--- config.mk ---
export PLATFORM = ihp-sg13g2
export DESIGN_NAME = mem_port_arbiter
export DESIGN_NICKNAME = d
export VERILOG_FILES = /design/src/rtl/mem_port_arbiter.sv
export SDC_FILE = /design/constraint.sdc
export NUM_CORES = 1
export LEC_CHECK = 0
export BUFFER_PORTS_ARGS = -buffer_cell sg13g2_buf_4
export CORE_AREA = 18 18 81 84
export DETAILED_ROUTE_END_ITERATION = 8
export DIE_AREA = 0 0 99 102
export PLACE_DENSITY_LB_ADDON = 0.1
export SLEW_MARGIN = 10
export SYNTH_ARGS = -nofsm -noshare
export SYNTH_HDL_FRONTEND = slang
export SYNTH_SLANG_ARGS = --single-unit
--- constraint.sdc ---
create_clock -name clk_i -period 1.4 [get_ports clk_i]
set_input_delay 0.28 -clock clk_i [delete_from_list [all_inputs] [get_ports clk_i]]
set_output_delay 0.28 -clock clk_i [all_outputs]
set_load 0.03 [all_outputs]
--- src/rtl/mem_port_arbiter.sv ---
// mem_port_arbiter
//   Round-robin arbiter sharing one 32-bit memory port between four
//   requesters (0 = instruction fetch, 1 = load/store, 2..3 = spare).
//   Drives the select of the external 4:1 address/wdata/control muxes and
//   sequences each transaction: grant, valid/ready handshake, per-requester
//   acknowledge and bus-timeout abort.
//
//   Parameters:
//     TIMEOUT      max cycles mem_valid_o stays high before abort (2..256)
//   Ports:
//     clk_i        clock, rising edge
//     rst_n_i      synchronous active-low reset
//     req_i[3:0]   per-requester request, held until that requester's ack
//     mem_ready_i  shared port completes the current transaction this cycle
//     sel_o[1:0]   index of the granted requester (external mux select)
//     grant_o[3:0] one-hot grant, zero when idle
//     mem_valid_o  transaction presented on the shared port
//     ack_o[3:0]   one-cycle completion pulse to the grantee
//     err_o        qualifies ack_o: transaction aborted by timeout
module mem_port_arbiter #(
    parameter int unsigned TIMEOUT = 16
) (
    input  logic       clk_i,
    input  logic       rst_n_i,
    input  logic [3:0] req_i,
    input  logic       mem_ready_i,
    output logic [1:0] sel_o,
    output logic [3:0] grant_o,
    output logic       mem_valid_o,
    output logic [3:0] ack_o,
    output logic       err_o
);

    typedef enum logic {
        IDLE = 1'b0,
        BUSY = 1'b1
    } state_e;

    state_e     state_q, state_d;
    logic [3:0] grant_q, grant_d;
    logic [1:0] sel_q,   sel_d;
    logic [1:0] last_q,  last_d;
    logic [7:0] cnt_q,   cnt_d;

    logic       timeout;
    logic       end_of_txn;
    logic [3:0] arb_req;
    logic       pick_found;
    logic [1:0] pick_idx;
    logic [1:0] cand;

    assign timeout    = (cnt_q == 8'(TIMEOUT - 1));
    assign end_of_txn = (state_q == BUSY) && (mem_ready_i || timeout);

    // At end of transaction the current grantee is masked so it cannot be
    // re-granted back-to-back even if it still holds its request.
    assign arb_req = (state_q == IDLE) ? req_i : (req_i & ~grant_q);

    // Search order last+1, last+2, last+3, last (mod 4).
    always_comb begin
        pick_found = 1'b0;
        pick_idx   = last_q;
        cand       = last_q;
        for (int unsigned i = 1; i <= 4; i++) begin
            cand = last_q + 2'(i);
            if (!pick_found && arb_req[cand]) begin
                pick_found = 1'b1;
                pick_idx   = cand;
            end
        end
    end

    // State register
    always_ff @(posedge clk_i) begin
        if (!rst_n_i) begin
            state_q <= IDLE;
            grant_q <= '0;
            sel_q   <= '0;
            last_q  <= 2'd3;
            cnt_q   <= '0;
        end else begin
            state_q <= state_d;
            grant_q <= grant_d;
            sel_q   <= sel_d;
            last_q  <= last_d;
            cnt_q   <= cnt_d;
        end
    end

    // Next-state logic
    always_comb begin
        state_d = state_q;
        grant_d = grant_q;
        sel_d   = sel_q;
        last_d  = last_q;
        cnt_d   = cnt_q;
        unique case (state_q)
            IDLE: begin
                if (pick_found) begin
                    state_d = BUSY;
                    grant_d = 4'b0001 << pick_idx;
                    sel_d   = pick_idx;
                    last_d  = pick_idx;
                    cnt_d   = '0;
                end
            end
            BUSY: begin
                if (end_of_txn) begin
                    cnt_d = '0;
                    if (pick_found) begin
                        grant_d = 4'b0001 << pick_idx;
                        sel_d   = pick_idx;
                        last_d  = pick_idx;
                    end else begin
                        state_d = IDLE;
                        grant_d = '0;
                    end
                end else begin
                    cnt_d = cnt_q + 8'd1;
                end
            end
            default: state_d = IDLE;
        endcase
    end

    // Outputs; ready wins over a coincident timeout
    always_comb begin
        sel_o       = sel_q;
        grant_o     = grant_q;
        mem_valid_o = (state_q == BUSY);
        ack_o       = '0;
        err_o       = 1'b0;
        if (end_of_txn) begin
            ack_o = grant_q;
            err_o = !mem_ready_i;
        end
    end

endmodule

==> results.json, run 1 <==
{
  "crit_slowest_cell": "dfrbpq_2",
  "p_per_area_nw_per_um2": 444,
  "core_area_um2": 4010,
  "crit_buf_inv": 2,
  "switching_share_pct": 22.3,
  "whs_ns": 0.258,
  "hold_viol": 0,
  "maxSlewViolCount": 0,
  "worstPathRequired_ns": 1.12,
  "path_class": "reg2out",
  "end_kind": "primary output",
  "clock.fmax_mhz": 737,
  "antenna_left": 0,
  "grt_start_max_net_pins": 9,
  "p_int_w": 0.000850,
  "grt_pass1_wl_um": 6030,
  "slowest_delay_ns": 0.21,
  "cts_tree": "done",
  "final_core_util_pct": 61.4,
  "power.leakage_nw": 109,
  "ios": 19,
  "p_seq_share_pct": 65.5,
  "yosysSeqAreaShare_pct": 43.8,
  "worstPathCellList": "and4_1, buf_8, a21oi_2, nor2b_2, and2_1, buf_8",
  "grt_pass1_vias": 1019,
  "htreeDepth": 2,
  "antenna_found_initial": 0,
  "critPathTopFamily": "simple AND/OR/NAND/NOR gates",
  "vias_per_cell": 6.00,
  "p_clk_share_pct": 17.4,
  "multi_input_area_um2": 1010,
  "drt_first_pass_iters": 5,
  "syn_area_um2": 1900,
  "drt_wl_total_um": 3930,
  "synth.area.top_cells": "dfrbpq_1, a21oi_1, nand2_1",
  "nWellTaps": 0,
  "avgSynthCellArea_um2": 14.8,
  "ys_top_cells_by_count": "dfrbpq_1, a21oi_1, nand2_1, nor2_1",
  "synth_seq_cells": 17,
  "fp.dieW_um": 99,
  "setup_viol": 0,
  "yosys_warnings": 1,
  "ys.flop_type": "dfrbpq_1",
  "drtIter0Drc": 106,
  "path_max_fanout": 5,
  "num_rows": 17,
  "start_util_pct": 47.5,
  "status": "completed",
  "cts_buffers": 5,
  "post_drt_wl_per_cell_um": 21.8,
  "tightest_slew_ns": 0.255,
  "n_antenna_cell": 0,
  "synth_top_area_share_pct": 43.8,
  "yosysMostFrequentCell": "dfrbpq_1",
  "cpMostUsedCell": "buf_8",
  "period_share_pct": 96.9,
  "gr-total-overflow": 0,
  "final.min_clock_period_ns": 1.36,
  "portBuffers": 18,
  "globalplace.congestion": 0.490,
  "fillers": 231,
  "clockBufferDepth": 2,
  "hold_path.class": "in2reg",
  "seq_area_um2": 847,
  "dieArea_um2": 10100,
  "place_hpwl_um": 2920,
  "die_h_um": 102,
  "rsz0062_at_grt": "yes",
  "path_clk_slew_ns": 0.06,
  "clock_latency_ns": 0.19,
  "track_usage_pct": 5.63,
  "fin_skew_ns": 0.00601,
  "p_switching_w": 0.000243,
  "nNetsFinal": 186,
  "arrival_ns": 1.08,
  "drive_above_1_share_pct": 22.8,
  "netlist_instances": 129,
  "drv_fanout": 0,
  "cts-root-buf": "buf_2",
  "clock_sinks": 17,
  "cp-start-kind": "flop",
  "peakVddDrop_v": 0.00236,
  "synth_top_area_cell": "dfrbpq_1",
  "totalPowerFinal_w": 0.00109,
  "pwr-share-comb_pct": 17.2,
  "maxCapViolCount": 0,
  "syn_to_final_growth_pct": 29.4,
  "max_slew_margin_pct": 89.8,
  "num_vias": 1080,
  "drc": 0,
  "yosysUniqueCellTypes": 29
}
what timing repair did:
action                                  4_1_cts  5_1_grt
setup buffers                                 0        7
hold endpoints to repair                      0        0
endpoints found under the setup margin        4        5
gates resized for setup                       6       11
hold buffers                                  0        0
cloned                                        0        0
pin swaps                                     0        3
cells by family (layout without fill, tap and decap cells):
logic type / Yosys count / after routing / synth area share (%)
AND/OR/NAND/NOR: 70 / 70 / 34.1
buffers and inverters: 6 / 41 / 3.24
XOR/XNOR: 1 / 1 / 0.763
other: 1 / 17 / 0.381
flip-flops: 17 / 17 / 43.8
AO/OA/AOI/OAI: 34 / 34 / 17.7
flip-flops by register name (all words and copies together), names as in the netlist:
register / count
last_q: 2
mem_valid_o: 1
sel_o: 2
cnt_q: 8
grant_o: 4
per-stage QoR:
stage	TNS [ns]	cells	area (um2)	setup slack [ns]
finish	0	180	2460	0.0431
floorplan	0	145	2020	0.218
detailed placement	0	165	2270	0.0769
CTS	0	173	2350	0.00221
global route	-0.268	180	2460	-0.0743
global placement	0	165	2270	0.0794
per-layer routing:
layer / vias up / track usage [%] / routed length (um)
Metal5: - / 0 / 18
Metal4: 2 / 0 / 184
Metal3: 52 / 9.44 / 1730
Metal2: 483 / 13.4 / 2000
Metal1: 543 / - / -
worst register-to-register path: cells and delay by family (launching register included):
kind	cells	stage delay [ns]
simple gates	4	0.69
flops	1	0.25
compound gates	2	0.23
final cells by class:
type	count	area share, %
Sequential cell	17	34.4
Inverter	3	0.663
Tie cell	17	5.01
Clock buffer	5	1.84
Clock inverter	3	0.663
Timing Repair Buffer	30	16.4
Multi-Input combinational cell	105	41.0
cell usage in the layout, fill, tap and decap left out:
cell type / synthesis / layout
nor2_1: 15 / 15
buf_4: 1 / 14
tiehi: 1 / 17
nor2b_1: 3 / 2
a21o_1: 5 / 5
inv_1: 3 / 6
dfrbpq_2: 0 / 8
nand3_1: 3 / 3
a22oi_1: 3 / 3
or3_1: 1 / 1
buf_8: 1 / 5
nor2b_2: 0 / 1
nor3_2: 1 / 1
nor3_1: 5 / 5
a21oi_1: 15 / 14
xnor2_1: 1 / 1
and3_1: 2 / 2
nand2b_2: 1 / 1
a21o_2: 1 / 1
dfrbpq_1: 17 / 9
and2_1: 10 / 10
a21oi_2: 0 / 1
nand2_1: 15 / 15
nand3b_1: 2 / 2
and4_1: 1 / 1
nand2_2: 1 / 1
o21ai_1: 10 / 10
nor4_2: 2 / 2
nand4_1: 2 / 2
buf_2: 0 / 6
nor4_1: 1 / 1
buf_1: 1 / 10
nand2b_1: 5 / 5
power by group through the flow:
| stage | logic (W) | clock network, W | registers [W] |
|---|---|---|---|
| 2_1_floorplan | 0.0000953 | 0 | 0.000736 |
| 3_3_place_gp | 0.000176 | 0 | 0.000724 |
| 3_5_place_dp | 0.000179 | 0 | 0.000724 |
| 4_1_cts | 0.000182 | 0.000200 | 0.000714 |
| 5_1_grt | 0.000205 | 0.000228 | 0.000718 |
| 6_report | 0.000188 | 0.000190 | 0.000716 |
worst paths after layout:
path,startpoint,endpoint,slack [ns],cells after the start
worst max-delay path,cnt_q[0],ack_o[0],0.04,6
worst min-delay path,rst_n_i,cnt_q[6],0.26,3
worst max register to register,grant_o[3],grant_o[3],0.11,6
worst min register to register,cnt_q[6],cnt_q[6],0.31,1
No activity file was read; power rests on OpenSTA's default activity.
==> run 2: changes to the inputs <==
PLACE_DENSITY = 0.71   (was default)
PLACE_DENSITY_LB_ADDON = default   (was 0.1)
==> results.json, run 2 (synthesized netlist as in run 1, its figures left out) <==
{
  "clock_sinks": 17,
  "path_class": "reg2reg",
  "dp.cells": 164,
  "vias_per_cell": 5.60,
  "tightest_slew_ns": 0.238,
  "cp-start-kind": "flop",
  "totalPowerFinal_w": 0.00108,
  "track_usage_pct": 5.16,
  "post_drt_wl_per_cell_um": 19.5,
  "arrival_ns": 1.34,
  "syn_to_final_growth_pct": 23.6,
  "nWellTaps": 0,
  "maxSlewViolCount": 0,
  "antenna_left": 0,
  "drive_above_1_share_pct": 21.4,
  "dpl_cell_area_um2": 2260,
  "hold_depth": 2,
  "die_h_um": 102,
  "cts_buffers": 5,
  "crit_buf_inv": 1,
  "maxCapViolCount": 0,
  "cts_tree": "done",
  "end_kind": "flop",
  "fin_cells": 173,
  "final_core_util_pct": 58.7,
  "design_area_um2": 2350,
  "clock.fmax_mhz": 782,
  "slowest_delay_ns": 0.22,
  "final.min_clock_period_ns": 1.28,
  "gr-total-overflow": 0,
  "final_cell_mix": "buf_4, tiehi, nand2_1, nor2_1, a21oi_1",
  "num_vias": 968,
  "hold_path.class": "in2reg",
  "nNetsFinal": 179,
  "ff2ff_setup_slack_ns": 0.12,
  "r2r_cells": 7,
  "r2r-start": "cnt_q[6]",
  "cts-root-buf": "buf_2",
  "start_util_pct": 47.5,
  "r2r_end": "grant_o[0]",
  "place_hpwl_um": 2690,
  "hold_viol": 0,
  "wl_metal2_um": 1790,
  "ios": 19,
  "drv_fanout": 0,
  "globalplace.congestion": 0.460,
  "hold_path_end": "last_q[0]",
  "largest-register": "cnt_q",
  "path_max_fanout": 4,
  "path_clk_slew_ns": 0.06,
  "grt_pass1_wl_um": 5630,
  "drtIter0Drc": 43,
  "wl_metal3_um": 1490,
  "setup_viol": 0,
  "status": "completed",
  "largest_register_ff_count": 8,
  "drt_wl_total_um": 3370,
  "worstPathCellList": "nor4_2, buf_1, a21o_2, o21ai_1, nor4_2, nand2_2, o21ai_1",
  "grt_pass1_vias": 984,
  "drc": 0,
  "tns_ns": 0,
  "fin_skew_ns": 0.00897,
  "clock_latency_ns": 0.19,
  "antenna_found_initial": 0,
  "wl_metal4_um": 90,
  "worstHoldStart": "rst_n_i",
  "htreeDepth": 2,
  "dieArea_um2": 10100,
  "portBuffers": 18,
  "n_antenna_cell": 0,
  "p_per_area_nw_per_um2": 460,
  "fp.dieW_um": 99,
  "drt_first_pass_iters": 4,
  "clockBufferDepth": 2,
  "crit_slowest_cell": "dfrbpq_1",
  "core_area_um2": 4010,
  "rsz0062_at_grt": "no",
  "layout_commonest_cell": "buf_4",
  "power.leakage_nw": 111,
  "worstPathRequired_ns": 1.46,
  "num_rows": 17,
  "period_share_pct": 91.3,
  "max_slew_margin_pct": 90.5,
  "peakVddDrop_v": 0.00259,
  "grt_start_max_net_pins": 9,
  "fillers": 248,
  "critPathTopFamily": "simple AND/OR/NAND/NOR gates"
}
## run 2: cell types whose count changed in the layout (fill, tap and decap cells not counted), sizes merged
cell,previous run,this run
buf,35,28
## run 2: cell type report
class / count / area (um2) / area share [%]
Tie cell: 17 / 123 / 5.24
Multi-Input combinational cell: 105 / 1010 / 43.0
Timing Repair Buffer: 23 / 298 / 12.6
Sequential cell: 17 / 842 / 35.8
Inverter: 3 / 16.3 / 0.694
Clock buffer: 5 / 45.4 / 1.93
Clock inverter: 3 / 16.3 / 0.694
## run 2: power breakdown
part	total (W)	internal, W	switching [W]
Sequential	0.000714	0.000691	0.0000225
Clock	0.000190	0.0000773	0.000113
Combinational	0.000179	0.0000772	0.000102
Total	0.00108	0.000846	0.000237
## run 2: metrics by stage
step,worst slack (ns),hold slack (ns)
final,0.122,0.258
after global routing,0.0101,0.241
after CTS,0.0221,0.250
after detailed placement,0.0950,0.309
after global placement,0.122,0.291
after floorplan,0.218,0.274
## run 2: worst max-delay path by stage
| stage | from | endpoint | slack, ns | cells after the start |
|---|---|---|---|---|
| after floorplan | grant_o[3] | grant_o[3] | 0.22 | 6 |
| after global placement | req_i[3] | grant_o[3] | 0.12 | 7 |
| after detailed placement | req_i[3] | grant_o[1] | 0.1 | 7 |
| after CTS | cnt_q[2] | ack_o[1] | 0.02 | 5 |
| after global routing | grant_o[3] | grant_o[1] | 0.01 | 6 |
| final | cnt_q[6] | grant_o[0] | 0.12 | 7 |
## run 2: repair_timing
action	in CTS	in global routing
setup buffers	1	0
hold buffers	0	0
gates resized for setup	0	8
pin swaps	1	1
setup endpoints to repair	4	5
## run 2: per-layer routing
layer   share of wire, %  track usage (%)
Metal5                 0                0
Metal4               2.7                0
Metal2                53             12.6
Metal3                44             8.47
## run 2: worst register-to-register path, stage by stage, from the launching register on
cell,delay (ns)
dfrbpq_1,0.22
nor4_2,0.19
buf_1,0.14
a21o_2,0.12
o21ai_1,0.11
nor4_2,0.19
nand2_2,0.10
o21ai_1,0.09
==> run 3: changes to the inputs <==
CORE_AREA = 25 25 88 91   (was 18 18 81 84)
DIE_AREA = 0 0 113 116   (was 0 0 99 102)
clock period = 1.6 ns   (was 1.4 ns; I/O delays follow)
==> results.json, run 3 (synthesized netlist as in run 1, its figures left out) <==
{
  "status": "completed",
  "ios": 19,
  "cts-root-buf": "buf_2",
  "path_clk_slew_ns": 0.06,
  "cts_hold_buf": 0,
  "critPathLaunch": "cnt_q[6]",
  "setup_viol": 0,
  "crit_slowest_cell": "nor4_2",
  "p_per_area_nw_per_um2": 412,
  "syn_to_final_growth_pct": 21.5,
  "period_share_pct": 92.3,
  "num_rows": 17,
  "worst_slack_ns": 0.123,
  "clock.fmax_mhz": 677,
  "start_util_pct": 47.5,
  "place_ws_ns": 0.203,
  "cp-start-kind": "flop",
  "fin_skew_ns": 0.00952,
  "totalPowerFinal_w": 0.000954,
  "post_cts_resized": 0,
  "cp_num_cells": 5,
  "crit_end": "ack_o[2]",
  "final_core_util_pct": 57.7,
  "antenna_found_initial": 0,
  "largest-register": "cnt_q",
  "layout_commonest_cell": "buf_4",
  "clock_sinks": 17,
  "arrival_ns": 1.16,
  "path_class": "reg2out",
  "maxSlewViolCount": 0,
  "design_area_um2": 2310,
  "tightest_slew_ns": 0.286,
  "grt_pass1_vias": 1021,
  "drt_wl_total_um": 3860,
  "fillers": 228,
  "gr-total-overflow": 0,
  "n_antenna_cell": 0,
  "cts_tree": "done",
  "drv_fanout": 0,
  "worstPathCellList": "nor4_2, a21oi_1, nor2b_1, and2_1, buf_4",
  "nWellTaps": 0,
  "r2r_end": "grant_o[1]",
  "r2r-start": "grant_o[0]",
  "drive_above_1_share_pct": 17.6,
  "hold_path.class": "in2reg",
  "drt_first_pass_iters": 4,
  "hold_depth": 3,
  "worstPathRequired_ns": 1.28,
  "clock_latency_ns": 0.20,
  "dpl_cell_area_um2": 2250,
  "end_kind": "primary output",
  "slowest_delay_ns": 0.24,
  "cts_buffers": 5,
  "drtIter0Drc": 72,
  "dieArea_um2": 13100,
  "nNetsFinal": 176,
  "core_area_um2": 4010,
  "multi_input_area_um2": 1000,
  "die_h_um": 116,
  "globalplace.congestion": 0.512,
  "ff2ff_setup_slack_ns": 0.26,
  "r2r_cells": 6,
  "grt_pass1_wl_um": 6290,
  "fp.dieW_um": 113,
  "antenna_left": 0,
  "seq_area_um2": 833,
  "grt_start_max_net_pins": 9,
  "largest_register_ff_count": 8,
  "post_drt_wl_per_cell_um": 22.7,
  "rsz0062_at_grt": "no",
  "final.min_clock_period_ns": 1.48,
  "portBuffers": 18,
  "num_vias": 997,
  "power.leakage_nw": 116,
  "track_usage_pct": 4.38,
  "maxCapViolCount": 0,
  "htreeDepth": 2,
  "tns_ns": 0,
  "critPathTopFamily": "simple AND/OR/NAND/NOR gates",
  "post-cts-setup-buffers": 0,
  "crit_buf_inv": 1,
  "peakVddDrop_v": 0.00258,
  "path_max_fanout": 4,
  "vias_per_cell": 5.86,
  "hold_viol": 0,
  "place_hpwl_um": 3090,
  "clockBufferDepth": 2,
  "final_cell_mix": "buf_4, dfrbpq_1, tiehi",
  "max_slew_margin_pct": 88.6,
  "drc": 0
}
-- run 3: worst min-delay path: stages --
cell and delay (ns):
buf_4 0.07, o21ai_1 0.05, a21oi_1 0.04
-- run 3: worst min-delay path by stage --
| stage | start | endpoint | slack (ns) |
|---|---|---|---|
| 6_report | rst_n_i | cnt_q[6] | 0.30 |
| 5_1_grt | rst_n_i | cnt_q[6] | 0.28 |
| 3_5_place_dp | sel_o[1] | sel_o[1] | 0.31 |
| 4_1_cts | rst_n_i | cnt_q[6] | 0.30 |
| 2_1_floorplan | cnt_q[3] | cnt_q[3] | 0.27 |
| 3_3_place_gp | cnt_q[3] | cnt_q[3] | 0.30 |
-- run 3: where the power goes --
group	internal [W]	total [W]	switching (W)
Sequential	0.000603	0.000624	0.0000208
Clock	0.0000677	0.000170	0.000102
Combinational	0.0000668	0.000160	0.0000935
-- run 3: area by class of cell --
type | count | share of cell area (%)
tie cells | 17 | 5.33
multi-input cells | 105 | 43.3
clock inverters | 3 | 0.706
clock buffers | 5 | 1.96
inverters | 3 | 0.706
flip-flops and latches | 17 | 36.0
repair buffers | 20 | 12.0
-- run 3: metal layers --
metal,vias up,routed length [um],track usage (%)
Metal1,527,-,-
Metal2,451,2110,10.9
Metal3,19,1660,7.00
Metal4,0,86,0
Metal5,-,0,0
-- run 3: stage by stage --
| stage | cells | hold slack [ns] |
|---|---|---|
| CTS | 170 | 0.297 |
| global route | 170 | 0.278 |
| finish | 170 | 0.300 |
| global placement | 162 | 0.298 |
| detailed placement | 162 | 0.309 |
| floorplan | 145 | 0.274 |
